File: src/rtl/wb_master_pipelined.sv
// Wishbone B4 pipelined master: turns valid/ready burst commands into incrementing-address
// pipelined bus cycles, honours STALL, tracks outstanding beats and aborts on ACK timeout.
module wb_master_pipelined #(
    parameter int adr_width = 16,
    parameter int dat_width = 16,
    parameter int len_width = 4,
    parameter int timeout   = 255
) (
    input  logic                 clk,
    input  logic                 rst_n,
    // Command port: a command transfers on a cycle with cmd_valid && cmd_ready.
    // Write data port: a beat's wr_data is consumed on a cycle with wr_valid && wr_ready.
    input  logic                 cmd_valid,
    output logic                 cmd_ready,
    input  logic                 cmd_we,
    input  logic [adr_width-1:0] cmd_adr,
    input  logic [len_width-1:0] cmd_len,
    input  logic                 wr_valid,
    input  logic [dat_width-1:0] wr_data,
    output logic                 wr_ready,
    output logic                 rsp_valid,
    output logic [dat_width-1:0] rsp_data,
    output logic                 done,
    output logic                 err,
    output logic                 wb_cyc,
    output logic                 wb_stb,
    output logic                 wb_we,
    output logic [adr_width-1:0] wb_adr,
    output logic [dat_width-1:0] wb_dat_m,
    input  logic [dat_width-1:0] wb_dat_s,
    input  logic                 wb_ack,
    input  logic                 wb_stall,
    output logic [1:0]           dbg_state_o
);

    localparam int CW = len_width + 1;

    typedef enum logic [1:0] {
        IDLE  = 2'd0,
        ISSUE = 2'd1,
        DRAIN = 2'd2
    } state_t;

    state_t               state_q, state_d;
    logic                 we_q, we_d;
    logic [adr_width-1:0] adr_q, adr_d;
    logic [CW-1:0]        rem_q, rem_d;
    logic [CW-1:0]        out_q, out_d, out_n;
    logic [15:0]          tmo_q, tmo_d;
    logic                 rsp_valid_q;
    logic [dat_width-1:0] rsp_data_q;
    logic                 done_q, done_d;
    logic                 err_q, err_d;
    logic                 issue, ack_cnt, last_issue, tmo_hit;

    assign cmd_ready   = (state_q == IDLE);
    assign wb_cyc      = (state_q != IDLE);
    assign wb_stb      = (state_q == ISSUE) && (!we_q || wr_valid);
    assign wb_we       = wb_cyc && we_q;
    assign wb_adr      = adr_q;
    assign wb_dat_m    = (state_q == ISSUE && we_q) ? wr_data : '0;
    assign issue       = wb_stb && !wb_stall;
    assign wr_ready    = we_q && issue;
    // An ACK with nothing outstanding is spurious and never counted.
    assign ack_cnt     = wb_ack && (out_q != '0);
    assign out_n       = out_q + CW'(issue) - CW'(ack_cnt);
    assign last_issue  = issue && (rem_q == CW'(1));
    assign tmo_hit     = (out_q != '0) && !ack_cnt && ((17'(tmo_q) + 17'd1) == 17'(timeout));
    assign rsp_valid   = rsp_valid_q;
    assign rsp_data    = rsp_data_q;
    assign done        = done_q;
    assign err         = err_q;
    assign dbg_state_o = state_q;

    always_comb begin
        state_d = state_q;
        we_d    = we_q;
        adr_d   = adr_q;
        rem_d   = rem_q;
        out_d   = out_n;
        tmo_d   = tmo_q;
        done_d  = 1'b0;
        err_d   = 1'b0;
        case (state_q)
            IDLE: begin
                out_d = '0;
                tmo_d = '0;
                if (cmd_valid) begin
                    we_d    = cmd_we;
                    adr_d   = cmd_adr;
                    rem_d   = CW'(cmd_len) + CW'(1);
                    state_d = ISSUE;
                end
            end
            ISSUE, DRAIN: begin
                if (ack_cnt)
                    tmo_d = '0;
                else if (out_q != '0)
                    tmo_d = tmo_q + 16'd1;
                if (issue) begin
                    adr_d = adr_q + adr_width'(1);
                    rem_d = rem_q - CW'(1);
                end
                // Timeout drops any beats not yet issued.
                if (tmo_hit) begin
                    state_d = IDLE;
                    done_d  = 1'b1;
                    err_d   = 1'b1;
                    out_d   = '0;
                    rem_d   = '0;
                end else if ((state_q == DRAIN || last_issue) && out_n == '0) begin
                    state_d = IDLE;
                    done_d  = 1'b1;
                end else if (last_issue) begin
                    state_d = DRAIN;
                end
            end
            default: state_d = IDLE;
        endcase
    end

    always_ff @(posedge clk or negedge rst_n) begin
        if (!rst_n) begin
            state_q     <= IDLE;
            we_q        <= 1'b0;
            adr_q       <= '0;
            rem_q       <= '0;
            out_q       <= '0;
            tmo_q       <= '0;
            rsp_valid_q <= 1'b0;
            rsp_data_q  <= '0;
            done_q      <= 1'b0;
            err_q       <= 1'b0;
        end else begin
            state_q     <= state_d;
            we_q        <= we_d;
            adr_q       <= adr_d;
            rem_q       <= rem_d;
            out_q       <= out_d;
            tmo_q       <= tmo_d;
            rsp_valid_q <= ack_cnt;
            if (ack_cnt && !we_q)
                rsp_data_q <= wb_dat_s;
            done_q      <= done_d;
            err_q       <= err_d;
        end
    end

endmodule

File: config.mk
export PLATFORM = ihp-sg13g2
export DESIGN_NAME = wb_master_pipelined
export DESIGN_NICKNAME = d
export VERILOG_FILES = /design/src/rtl/wb_master_pipelined.sv
export SDC_FILE = /design/constraint.sdc
export NUM_CORES = 1
export LEC_CHECK = 0
export ABC_CLOCK_PERIOD_IN_PS = 2600
export BUFFER_PORTS_ARGS = -buffer_cell sg13g2_buf_1
export CAP_MARGIN = 20
export CELL_PAD_IN_SITES_DETAIL_PLACEMENT = 1
export CELL_PAD_IN_SITES_GLOBAL_PLACEMENT = 2
export CORE_AREA = 20 20 159 162
export DETAILED_ROUTE_END_ITERATION = 10
export DIE_AREA = 0 0 179 182
export PLACE_DENSITY_LB_ADDON = 0.3
export SYNTH_ARGS = -nofsm -noshare
export SYNTH_HDL_FRONTEND = slang
export SYNTH_SLANG_ARGS = --single-unit
File: constraint.sdc
create_clock -name clk -period 2.6 [get_ports clk]
set_input_delay 0.26 -clock clk [delete_from_list [all_inputs] [get_ports clk]]
set_output_delay 0.26 -clock clk [all_outputs]
set_load 0.02 [all_outputs]
==> flow_summary.toml, run 1 <==
[power]
switching_share = 0.302
p_leak_nw = 650
p_switching_mw = 1.39
power.total_mw = 4.61
power_density_nw_per_um2 = 550
power_frac_seq = 0.431
p_int_mw = 3.21
clkPwrFrac = 0.276
comb_power_share = 0.293
peakVddDrop_v = 0.00918

[timing]
finClkSkew_ps = 8.88
finalSetupTns_ps = 0
fmax_mhz = 483
setup_ws_ps = 530
drv_fanout = 1
period_needed_ps = 2070
slew_viol_final = 0
holdWs_ps = 156
hold_viol_final = 0
grt_setup_unrepaired = "false"
max-slew-margin-rel = 0.839
tightest_slew_ps = 404
setup_violations = 0
period_share = 0.796

[place]
place_hpwl_um = 13600
dpl_worst_slack_ps = 527
dpl.cell_count = 561
gp_congestion = 0.531
place.port_buffers = 116
placed_cell_area_um2 = 7620

[grt]
grt-ovfl-total = 0
grt_pass1_vias = 3832
track_usage = 0.0705
grt_max_degree = 17
antenna_found_initial = 0
grt_pass1_wl_um = 26000

[synth]
ys_ff_latch = 64
syn_avg_cell_area_um2 = 15.3
yosysTopAreaCell = "dfrbpq_1"
synth_top_area_frac = 0.459
yosys_warnings = 1
syn-num-nets = 505
synth.area.top_cells = "dfrbpq_1 46%, o21ai_1 8.0%, mux2_1 5.0%"
synth_cell_type_count = 31
synthCells = 446
syn_area_um2 = 6830
synth-seq-area-share = 0.459

[clocking]
holdBufCountCts = 0
clkLatencyLatePin_ps = 300
cts_tree = "built"
cts_setup_buffers = 0
ctsHtreeMaxLevel = 4
clock-root-buffer = "buf_8"
clkSinkCount = 64
clkTransAtPathRegs_ps = 30
numCtsBuffers = 17
clock_path_buffers = 2
ctsResizeCount = 0

[cells_and_area]
final_cell_area_um2 = 8370
final_cell_mix = "150 x buf_1, 64 x dfrbpq_1, 60 x o21ai_1"
fin_util = 0.443
nets = 639
drive_gt1_frac = 0.0346
fin_cells = 578
fillCellCount = 1341
syn_to_final_growth_pct = 22.6
regArea_um2 = 3140
diodes = 0
multi_input_area_um2 = 3290
final_common_cell = "buf_1"

[status]
status = "complete, but fails checks"
violations = "fanout limit"

[setup_path]
cp_slowest_cell = "nor4_2"
crit_arrival_ps = 2220
critPathCaptureType = "flop"
path_cells = "nand4_1 -> nor4_2 -> mux2_1 -> or4_1 -> o21ai_1 -> a221oi_1"
start_kind = "flop"
worstPathMaxFanout = 8
regToRegSetupSlack_ps = 530
slowest_delay_ps = 410
worstSetupPathType = "flop to flop"
cp.required_ps = 2750

[drt]
route.detailed.drc = 0
ant_nets = 0
num_vias = 3602
first_iter_violations = 138
totalWireLength_um = 16900
vias_per_cell = 6.23
post_drt_wl_per_cell_um = 29.2
firstDrtPassIters = 4

[worst_hold_path]
min_path_type = "input pin to flop"

[die]
io_pins = 117
start_util = 0.362
taps = 0
die_area_um2 = 32600
die_y_um = 182
row_count = 36
coreArea_um2 = 18900
die_w_um = 179

[run]
maxCapViolCount = 0
[power groups by stage]
stage          clock [mW]  sequential [mW]  combinational, mW
2_1_floorplan           0             2.07              0.814
3_3_place_gp            0             1.98               1.34
3_5_place_dp            0             1.99               1.36
5_1_grt              1.33             2.02               1.50
6_report             1.27             1.98               1.35
4_1_cts              1.29             1.99               1.37
[metal layers]
layer   part of all wire  routed length (µm)  track usage  up-vias
Metal1                 -                   -            -     1876
Metal5                 0                   0            0        -
Metal4             0.012                 205            0        0
Metal2              0.53                8920        0.178     1685
Metal3              0.46                7760        0.111       41
[layout make-up]
type,count,area share
multi-input cells,328,0.393
clock buffers,17,0.0895
flip-flops and latches,64,0.375
repair buffers,151,0.131
inverters,18,0.0117
[cell usage after synthesis (all sizes together)]
library cell,number
and2,29
xnor2,7
a21o,9
and4,2
nand3,17
or3,4
xor2,1
nor4,7
nand3b,3
nand2,23
nor2,31
o21ai,60
a221oi,4
mux2,19
a21oi,38
nand2b,14
nand4,11
nor3,17
and3,5
nor2b,11
buf,36
a22oi,7
inv,18
dfrbpq,64
or2,4
or4,5
[state kept, by name, summed over array words and instances, names as in the netlist]
name	count
rsp_data	16
tmo_q	16
wb_adr	16
out_q	5
rem_q	5
dbg_state_o	2
done	1
err	1
rsp_valid	1
we_q	1
[critical path, delay by kind of cell (launching register included)]
family	cells	cell delay, ps
AND/OR/NAND/NOR	3	1040
flip-flops	1	230
multiplexers	1	250
AO/OA/AOI/OAI	2	410
[final timing paths]
kind                                 startpoint                  endpoint  cells after the start
max                        tmo_q[5]$_DFFE_PN0P_        out_q[3]$_DFF_PN0_                      6
min                                 wb_dat_s[6]   rsp_data[6]$_DFFE_PN0P_                      2
max reg2reg                tmo_q[5]$_DFFE_PN0P_        out_q[3]$_DFF_PN0_                      6
min reg2reg                tmo_q[8]$_DFFE_PN0P_      tmo_q[8]$_DFFE_PN0P_                      2
max in group asynchronous                 rst_n      tmo_q[8]$_DFFE_PN0P_                      4
min in group asynchronous                 rst_n  rsp_data[14]$_DFFE_PN0P_                      1
[kinds of logic (layout without fill, tap and decap cells)]
logic type,count (synthesis),after routing,share of synthesized area
AO/OA/AOI/OAI,118,118,0.167
AND/OR/NAND/NOR,183,183,0.247
multiplexers,19,19,0.0505
buffers and inverters,54,186,0.0587
XOR/XNOR,8,8,0.0170
flip-flops,64,64,0.459
(Power assumes the default switching activity.)
==> run 2: changes to the inputs <==
--- a/config.mk
+++ b/config.mk
@@ -5,14 +5,15 @@
 export SDC_FILE = /design/constraint.sdc
 export NUM_CORES = 1
 export LEC_CHECK = 0
-export ABC_CLOCK_PERIOD_IN_PS = 2600
+export ABC_AREA = 1
+export ABC_CLOCK_PERIOD_IN_PS = 2000
 export BUFFER_PORTS_ARGS = -buffer_cell sg13g2_buf_1
 export CAP_MARGIN = 20
 export CELL_PAD_IN_SITES_DETAIL_PLACEMENT = 1
 export CELL_PAD_IN_SITES_GLOBAL_PLACEMENT = 2
-export CORE_AREA = 20 20 159 162
+export CORE_AREA = 20 20 160 163
 export DETAILED_ROUTE_END_ITERATION = 10
-export DIE_AREA = 0 0 179 182
+export DIE_AREA = 0 0 180 183
 export PLACE_DENSITY_LB_ADDON = 0.3
 export SYNTH_ARGS = -nofsm -noshare
 export SYNTH_HDL_FRONTEND = slang
==> constraint.sdc (replaced) <==
create_clock -name clk -period 2 [get_ports clk]
set_input_delay 0.2 -clock clk [delete_from_list [all_inputs] [get_ports clk]]
set_output_delay 0.2 -clock clk [all_outputs]
set_load 0.02 [all_outputs]
==> flow_summary.toml, run 2 <==
[synth]
synth-seq-area-share = 0.497
yosysTopAreaCell = "dfrbpq_1"
synth.area.top_cells = "dfrbpq_1 50%, nand2_1 8.4%, o21ai_1 5.3%"
synthCells = 414
yosysMostFrequentCell = "nand2_1"
synthFlopType = "dfrbpq_1"
ys_ff_latch = 64
yosys_warnings = 1
synth_top_area_frac = 0.497
netlist_top_cells_count = "73 x nand2_1, 64 x dfrbpq_1, 42 x inv_1"
syn-num-nets = 473
synth_cell_type_count = 24
syn_avg_cell_area_um2 = 15.2
syn_area_um2 = 6310

[clocking]
holdBufCountCts = 0
cts_tree = "built"
numCtsBuffers = 17
ctsHtreeMaxLevel = 4
clkTransAtPathRegs_ps = 30
clkSinkCount = 64
clkLatencyLatePin_ps = 300
clock_path_buffers = 2
clock-root-buffer = "buf_8"

[grt]
track_usage = 0.0652
grt_pass1_vias = 3499
grt-ovfl-total = 0
grt_pass1_wl_um = 23900
grt_max_degree = 17
antenna_found_initial = 0

[place]
gp_congestion = 0.603
place.port_buffers = 116
place_hpwl_um = 12700
dpl.cell_count = 559

[drt]
first_iter_violations = 111
dr_wl_metal4_um = 42
ant_nets = 0
totalWireLength_um = 15600
vias_per_cell = 5.50
route.detailed.drc = 0
wl_metal2_um = 8650
post_drt_wl_per_cell_um = 26.8
firstDrtPassIters = 4
metal3WireLength_um = 6860
num_vias = 3193
highest_layer = "Metal4"

[die]
row_count = 37
coreArea_um2 = 19500
die_y_um = 183
die_area_um2 = 32900
die_w_um = 180
taps = 0
start_util = 0.323
io_pins = 117

[timing]
tightest_slew_ps = 263
period_share = 0.914
finClkSkew_ps = 8.87
holdWs_ps = 88.4
setup_violations = 0
period_needed_ps = 1830
max-slew-margin-rel = 0.895
drv_fanout = 1
hold_viol_final = 0
fmax_mhz = 547
slew_viol_final = 0

[setup_path]
r2r_end = "out_q[4]$_DFF_PN0_"
crit_arrival_ps = 1990
worstPathMaxFanout = 5
cp.required_ps = 2170
worstSetupPathType = "flop to flop"
ff2ff_path_depth = 15
start_kind = "flop"
rr_startpoint = "tmo_q[1]$_DFFE_PN0P_"
critPathCaptureType = "flop"
regToRegSetupSlack_ps = 170

[cells_and_area]
final_common_cell = "buf_1"
diodes = 0
fin_util = 0.419
fin_cells = 581
syn_to_final_growth_pct = 29.6
nets = 642
final_cell_mix = "158 x buf_1, 70 x nand2_1, 64 x dfrbpq_1"
drive_gt1_frac = 0.0602

[worst_hold_path]
whs_path_depth = 3
min_path_type = "input pin to flop"
hp-start = "cmd_adr[0]"
holdPathEnd = "wb_adr[0]$_DFFE_PN0P_"

[power]
power_density_nw_per_um2 = 767
peakVddDrop_v = 0.0164
p_leak_nw = 694

[run]
maxCapViolCount = 0

[status]
violations = "fanout limit"
status = "complete, but fails checks"
[run 2: changes by cell type in the layout (fill, tap and decap cells not counted), sizes merged, moves of 9 or more]
| cell | previous run | this run |
|---|---|---|
| a21oi | 38 | 26 |
| and2 | 29 | 1 |
| buf | 168 | 177 |
| inv | 18 | 42 |
| nand2 | 23 | 77 |
| nor2b | 11 | 27 |
| o21ai | 60 | 37 |
| xnor2 | 7 | 17 |
[run 2: kinds of logic after synthesis]
group,after synthesis,share of synthesized area
AO/OA/AOI/OAI,79,0.121
multiplexers,16,0.0460
flip-flops,64,0.497
buffers and inverters,52,0.0489
XOR/XNOR,22,0.0506
AND/OR/NAND/NOR,181,0.236
[run 2: worst max-delay path by stage]
stage / startpoint / to / slack [ps] / depth (start not counted)
2_1_floorplan: tmo_q[1]$_DFFE_PN0P_ / rem_q[1]$_DFFE_PN0P_ / 290 / 14
3_3_place_gp: tmo_q[1]$_DFFE_PN0P_ / rem_q[1]$_DFFE_PN0P_ / 110 / 15
3_5_place_dp: tmo_q[1]$_DFFE_PN0P_ / rem_q[4]$_DFFE_PN0P_ / 50 / 14
4_1_cts: tmo_q[1]$_DFFE_PN0P_ / rem_q[4]$_DFFE_PN0P_ / 30 / 14
5_1_grt: tmo_q[1]$_DFFE_PN0P_ / out_q[4]$_DFF_PN0_ / -40 / 15
6_report: tmo_q[1]$_DFFE_PN0P_ / out_q[4]$_DFF_PN0_ / 170 / 15
[run 2: report_power, final]
part	switching [mW]	internal [mW]
clock network	0.460	1.19
registers	0.208	2.38
logic	1.27	0.755
[run 2: critical path, stage by stage (launching register included)]
cell and delay (ps):
dfrbpq_1 220, nand2_2 90, nor2_2 70, nand4_1 90, buf_2 120, nor3_2 90, nand4_1 170, nor2_2 140
nand3_1 150, nand2_1 70, nand2_2 70, nor2b_2 100, nand2_1 50, buf_1 100, nand2_2 90, nor2b_1 70
[run 2: metrics by stage]
step / power [mW] / worst slack [ps] / area, µm² / TNS, ps
floorplan: 3.92 / 291 / 6310 / 0
global placement: 4.61 / 107 / 7350 / 0
detailed placement: 4.65 / 46.7 / 7350 / 0
CTS: 6.34 / 31.5 / 8100 / 0
global route: 6.63 / -35.6 / 8180 / -172
finish: 6.27 / 173 / 8180 / 0
[run 2: final cells by class]
type	instances	area, µm²
Clock buffer	17	749
Inverter	42	229
Timing Repair Buffer	160	1170
Fill cell	1438	11400
Multi-Input combinational cell	298	2890
Sequential cell	64	3140
[run 2: repair_timing]
item                                    4_1_cts  5_1_grt
endpoints found under the setup margin        0       15
setup buffers                                 0        6
endpoints found under the hold margin         0        0
resized for setup                             0        7
[run 2: layer usage]
metal	track usage	vias to the layer above
Metal1	-	1743
Metal4	0	0
Metal5	0	-
Metal3	0.103	9
Metal2	0.166	1441
==> run 3: changes to the inputs <==
--- a/config.mk
+++ b/config.mk
@@ -6,14 +6,14 @@
 export NUM_CORES = 1
 export LEC_CHECK = 0
 export ABC_AREA = 1
-export ABC_CLOCK_PERIOD_IN_PS = 2000
+export ABC_CLOCK_PERIOD_IN_PS = 1600
 export BUFFER_PORTS_ARGS = -buffer_cell sg13g2_buf_1
 export CAP_MARGIN = 20
 export CELL_PAD_IN_SITES_DETAIL_PLACEMENT = 1
 export CELL_PAD_IN_SITES_GLOBAL_PLACEMENT = 2
-export CORE_AREA = 20 20 160 163
+export CORE_AREA = 20 20 169 172
 export DETAILED_ROUTE_END_ITERATION = 10
-export DIE_AREA = 0 0 180 183
+export DIE_AREA = 0 0 189 192
 export PLACE_DENSITY_LB_ADDON = 0.3
 export SYNTH_ARGS = -nofsm -noshare
 export SYNTH_HDL_FRONTEND = slang
==> constraint.sdc (replaced) <==
create_clock -name clk -period 1.6 [get_ports clk]
set_input_delay 0.16 -clock clk [delete_from_list [all_inputs] [get_ports clk]]
set_output_delay 0.16 -clock clk [all_outputs]
set_load 0.02 [all_outputs]
==> flow_summary.toml, run 3 (same netlist as run 2, synthesis figures left out) <==
[status]
status = "complete, but fails checks"
violations = "fanout limit, setup timing"

[cells_and_area]
final_cell_mix = "258 x buf_1, 58 x dfrbpq_1, 55 x nand2_1"
nets = 740
drive_gt1_frac = 0.125
final_common_cell = "buf_1"
fin_util = 0.419
fillCellCount = 1610
diodes = 0
syn_to_final_growth_pct = 45.8

[run]
maxCapViolCount = 0

[drt]
vias_per_cell = 5.28
ant_nets = 0
route.detailed.drc = 0
firstDrtPassIters = 4
post_drt_wl_per_cell_um = 24.9
wl_metal2_um = 9060
first_iter_violations = 132
metal3WireLength_um = 8000
totalWireLength_um = 17300
dr_wl_metal4_um = 222
num_vias = 3661

[power]
power_density_nw_per_um2 = 911
peakVddDrop_v = 0.00965
p_leak_nw = 778

[grt]
grt_pass1_wl_um = 25600
use_metal4 = 0
gr-usage-metal3 = 0.105
grt-busiest-layer = "Metal2"
grt_max_degree = 17
grt-ovfl-total = 0
grt_pass1_vias = 3868
antenna_found_initial = 0
metal2_usage = 0.148
track_usage = 0.0621

[clocking]
clkTransAtPathRegs_ps = 30
clock-root-buffer = "buf_8"
clkLatencyLatePin_ps = 300
cts_tree = "built"
clock_path_buffers = 2
numCtsBuffers = 17
holdBufCountCts = 0
ctsHtreeMaxLevel = 4
clkSinkCount = 64

[setup_path]
critPathCaptureType = "flop"
worstSetupPathType = "flop to flop"
worstPathMaxFanout = 6
cp.required_ps = 1760
crit_arrival_ps = 1920
ff2ff_path_depth = 15
start_kind = "flop"

[die]
row_count = 39
taps = 0
start_util = 0.288
io_pins = 117
die_area_um2 = 36300
coreArea_um2 = 21900
die_y_um = 192
die_w_um = 189

[place]
dpl_worst_slack_ps = -140
gp_congestion = 0.592
place.port_buffers = 116
place_hpwl_um = 13400

[timing]
grt_setup_unrepaired = "true"
slew_viol_final = 0
finClkSkew_ps = 9.29
holdWs_ps = 39.8
setup_ws_ps = -164
hold_viol_final = 0
period_needed_ps = 1760
period_share = 1.10
tightest_slew_ps = 244
fmax_mhz = 567
max-slew-margin-rel = 0.903
setup_violations = 14
drv_fanout = 1

[worst_hold_path]
min_path_type = "input pin to flop"
whs_path_depth = 3
==> run 3: cell types whose count changed in the layout (fill, tap and decap cells not counted), sizes merged <==
cell,delta
buf,+113
==> run 3: final timing paths <==
path                                       start               endpoint  slack [ps]
setup / recovery            tmo_q[1]$_DFFE_PN0P_   rem_q[2]$_DFFE_PN0P_        -160
max in group asynchronous                  rst_n   rem_q[1]$_DFFE_PN0P_         990
hold reg to reg            tmo_q[12]$_DFFE_PN0P_  tmo_q[12]$_DFFE_PN0P_         290
hold / removal                            cmd_we       we_q$_DFFE_PN0P_          40
min in group asynchronous                  rst_n  wb_adr[7]$_DFFE_PN0P_         200
setup reg to reg            tmo_q[1]$_DFFE_PN0P_   rem_q[2]$_DFFE_PN0P_        -160
==> run 3: report_power, final <==
group | internal [mW] | switching [mW] | total, mW
Combinational | 1.17 | 1.77 | 2.94
Clock | 1.60 | 0.617 | 2.22
Sequential | 2.99 | 0.235 | 3.22
==> run 3: layer usage <==
metal   up-vias  part of all wire
Metal4        0             0.013
Metal3       34              0.46
Metal2     1674              0.52
Metal1     1953                 -
Metal5        -                 0
==> run 3: through the flow <==
step / instance area, µm² / instances / setup TNS [ps] / total power [mW]
finish: 9200 / 694 / -1590 / 8.38
detailed placement: 7850 / 616 / -1620 / 6.05
global route: 9200 / 694 / -4330 / 8.88
CTS: 8870 / 663 / -1440 / 8.35
floorplan: 6350 / 414 / -308 / 4.92
global placement: 7850 / 616 / -959 / 5.98
==> run 3: final cells by class <==
cell class | count | area [µm²] | area share
Multi-Input combinational cell | 298 | 3020 | 0.329
Sequential cell | 64 | 3150 | 0.342
Clock buffer | 32 | 858 | 0.0933
Timing Repair Buffer | 258 | 1940 | 0.211
Inverter | 42 | 230 | 0.0251
==> run 3: worst max-delay path, stage by stage, from the launching register on <==
cell,delay (ps)
dfrbpq_2,190
nand2_2,60
nor2_2,70
nand4_1,90
buf_2,110
nor3_2,100
nand3_1,180
xnor2_1,180
nor2_2,80
nand2_2,60
nor2_2,80
nand3_1,130
buf_8,110
nor2_2,60
nor2_2,50
o21ai_1,80
==> run 3: what timing repair did <==
action,4_1_cts,5_1_grt
gates resized for setup,14,28
setup buffers,15,38
pin swaps,9,24
endpoints found under the setup margin,16,23
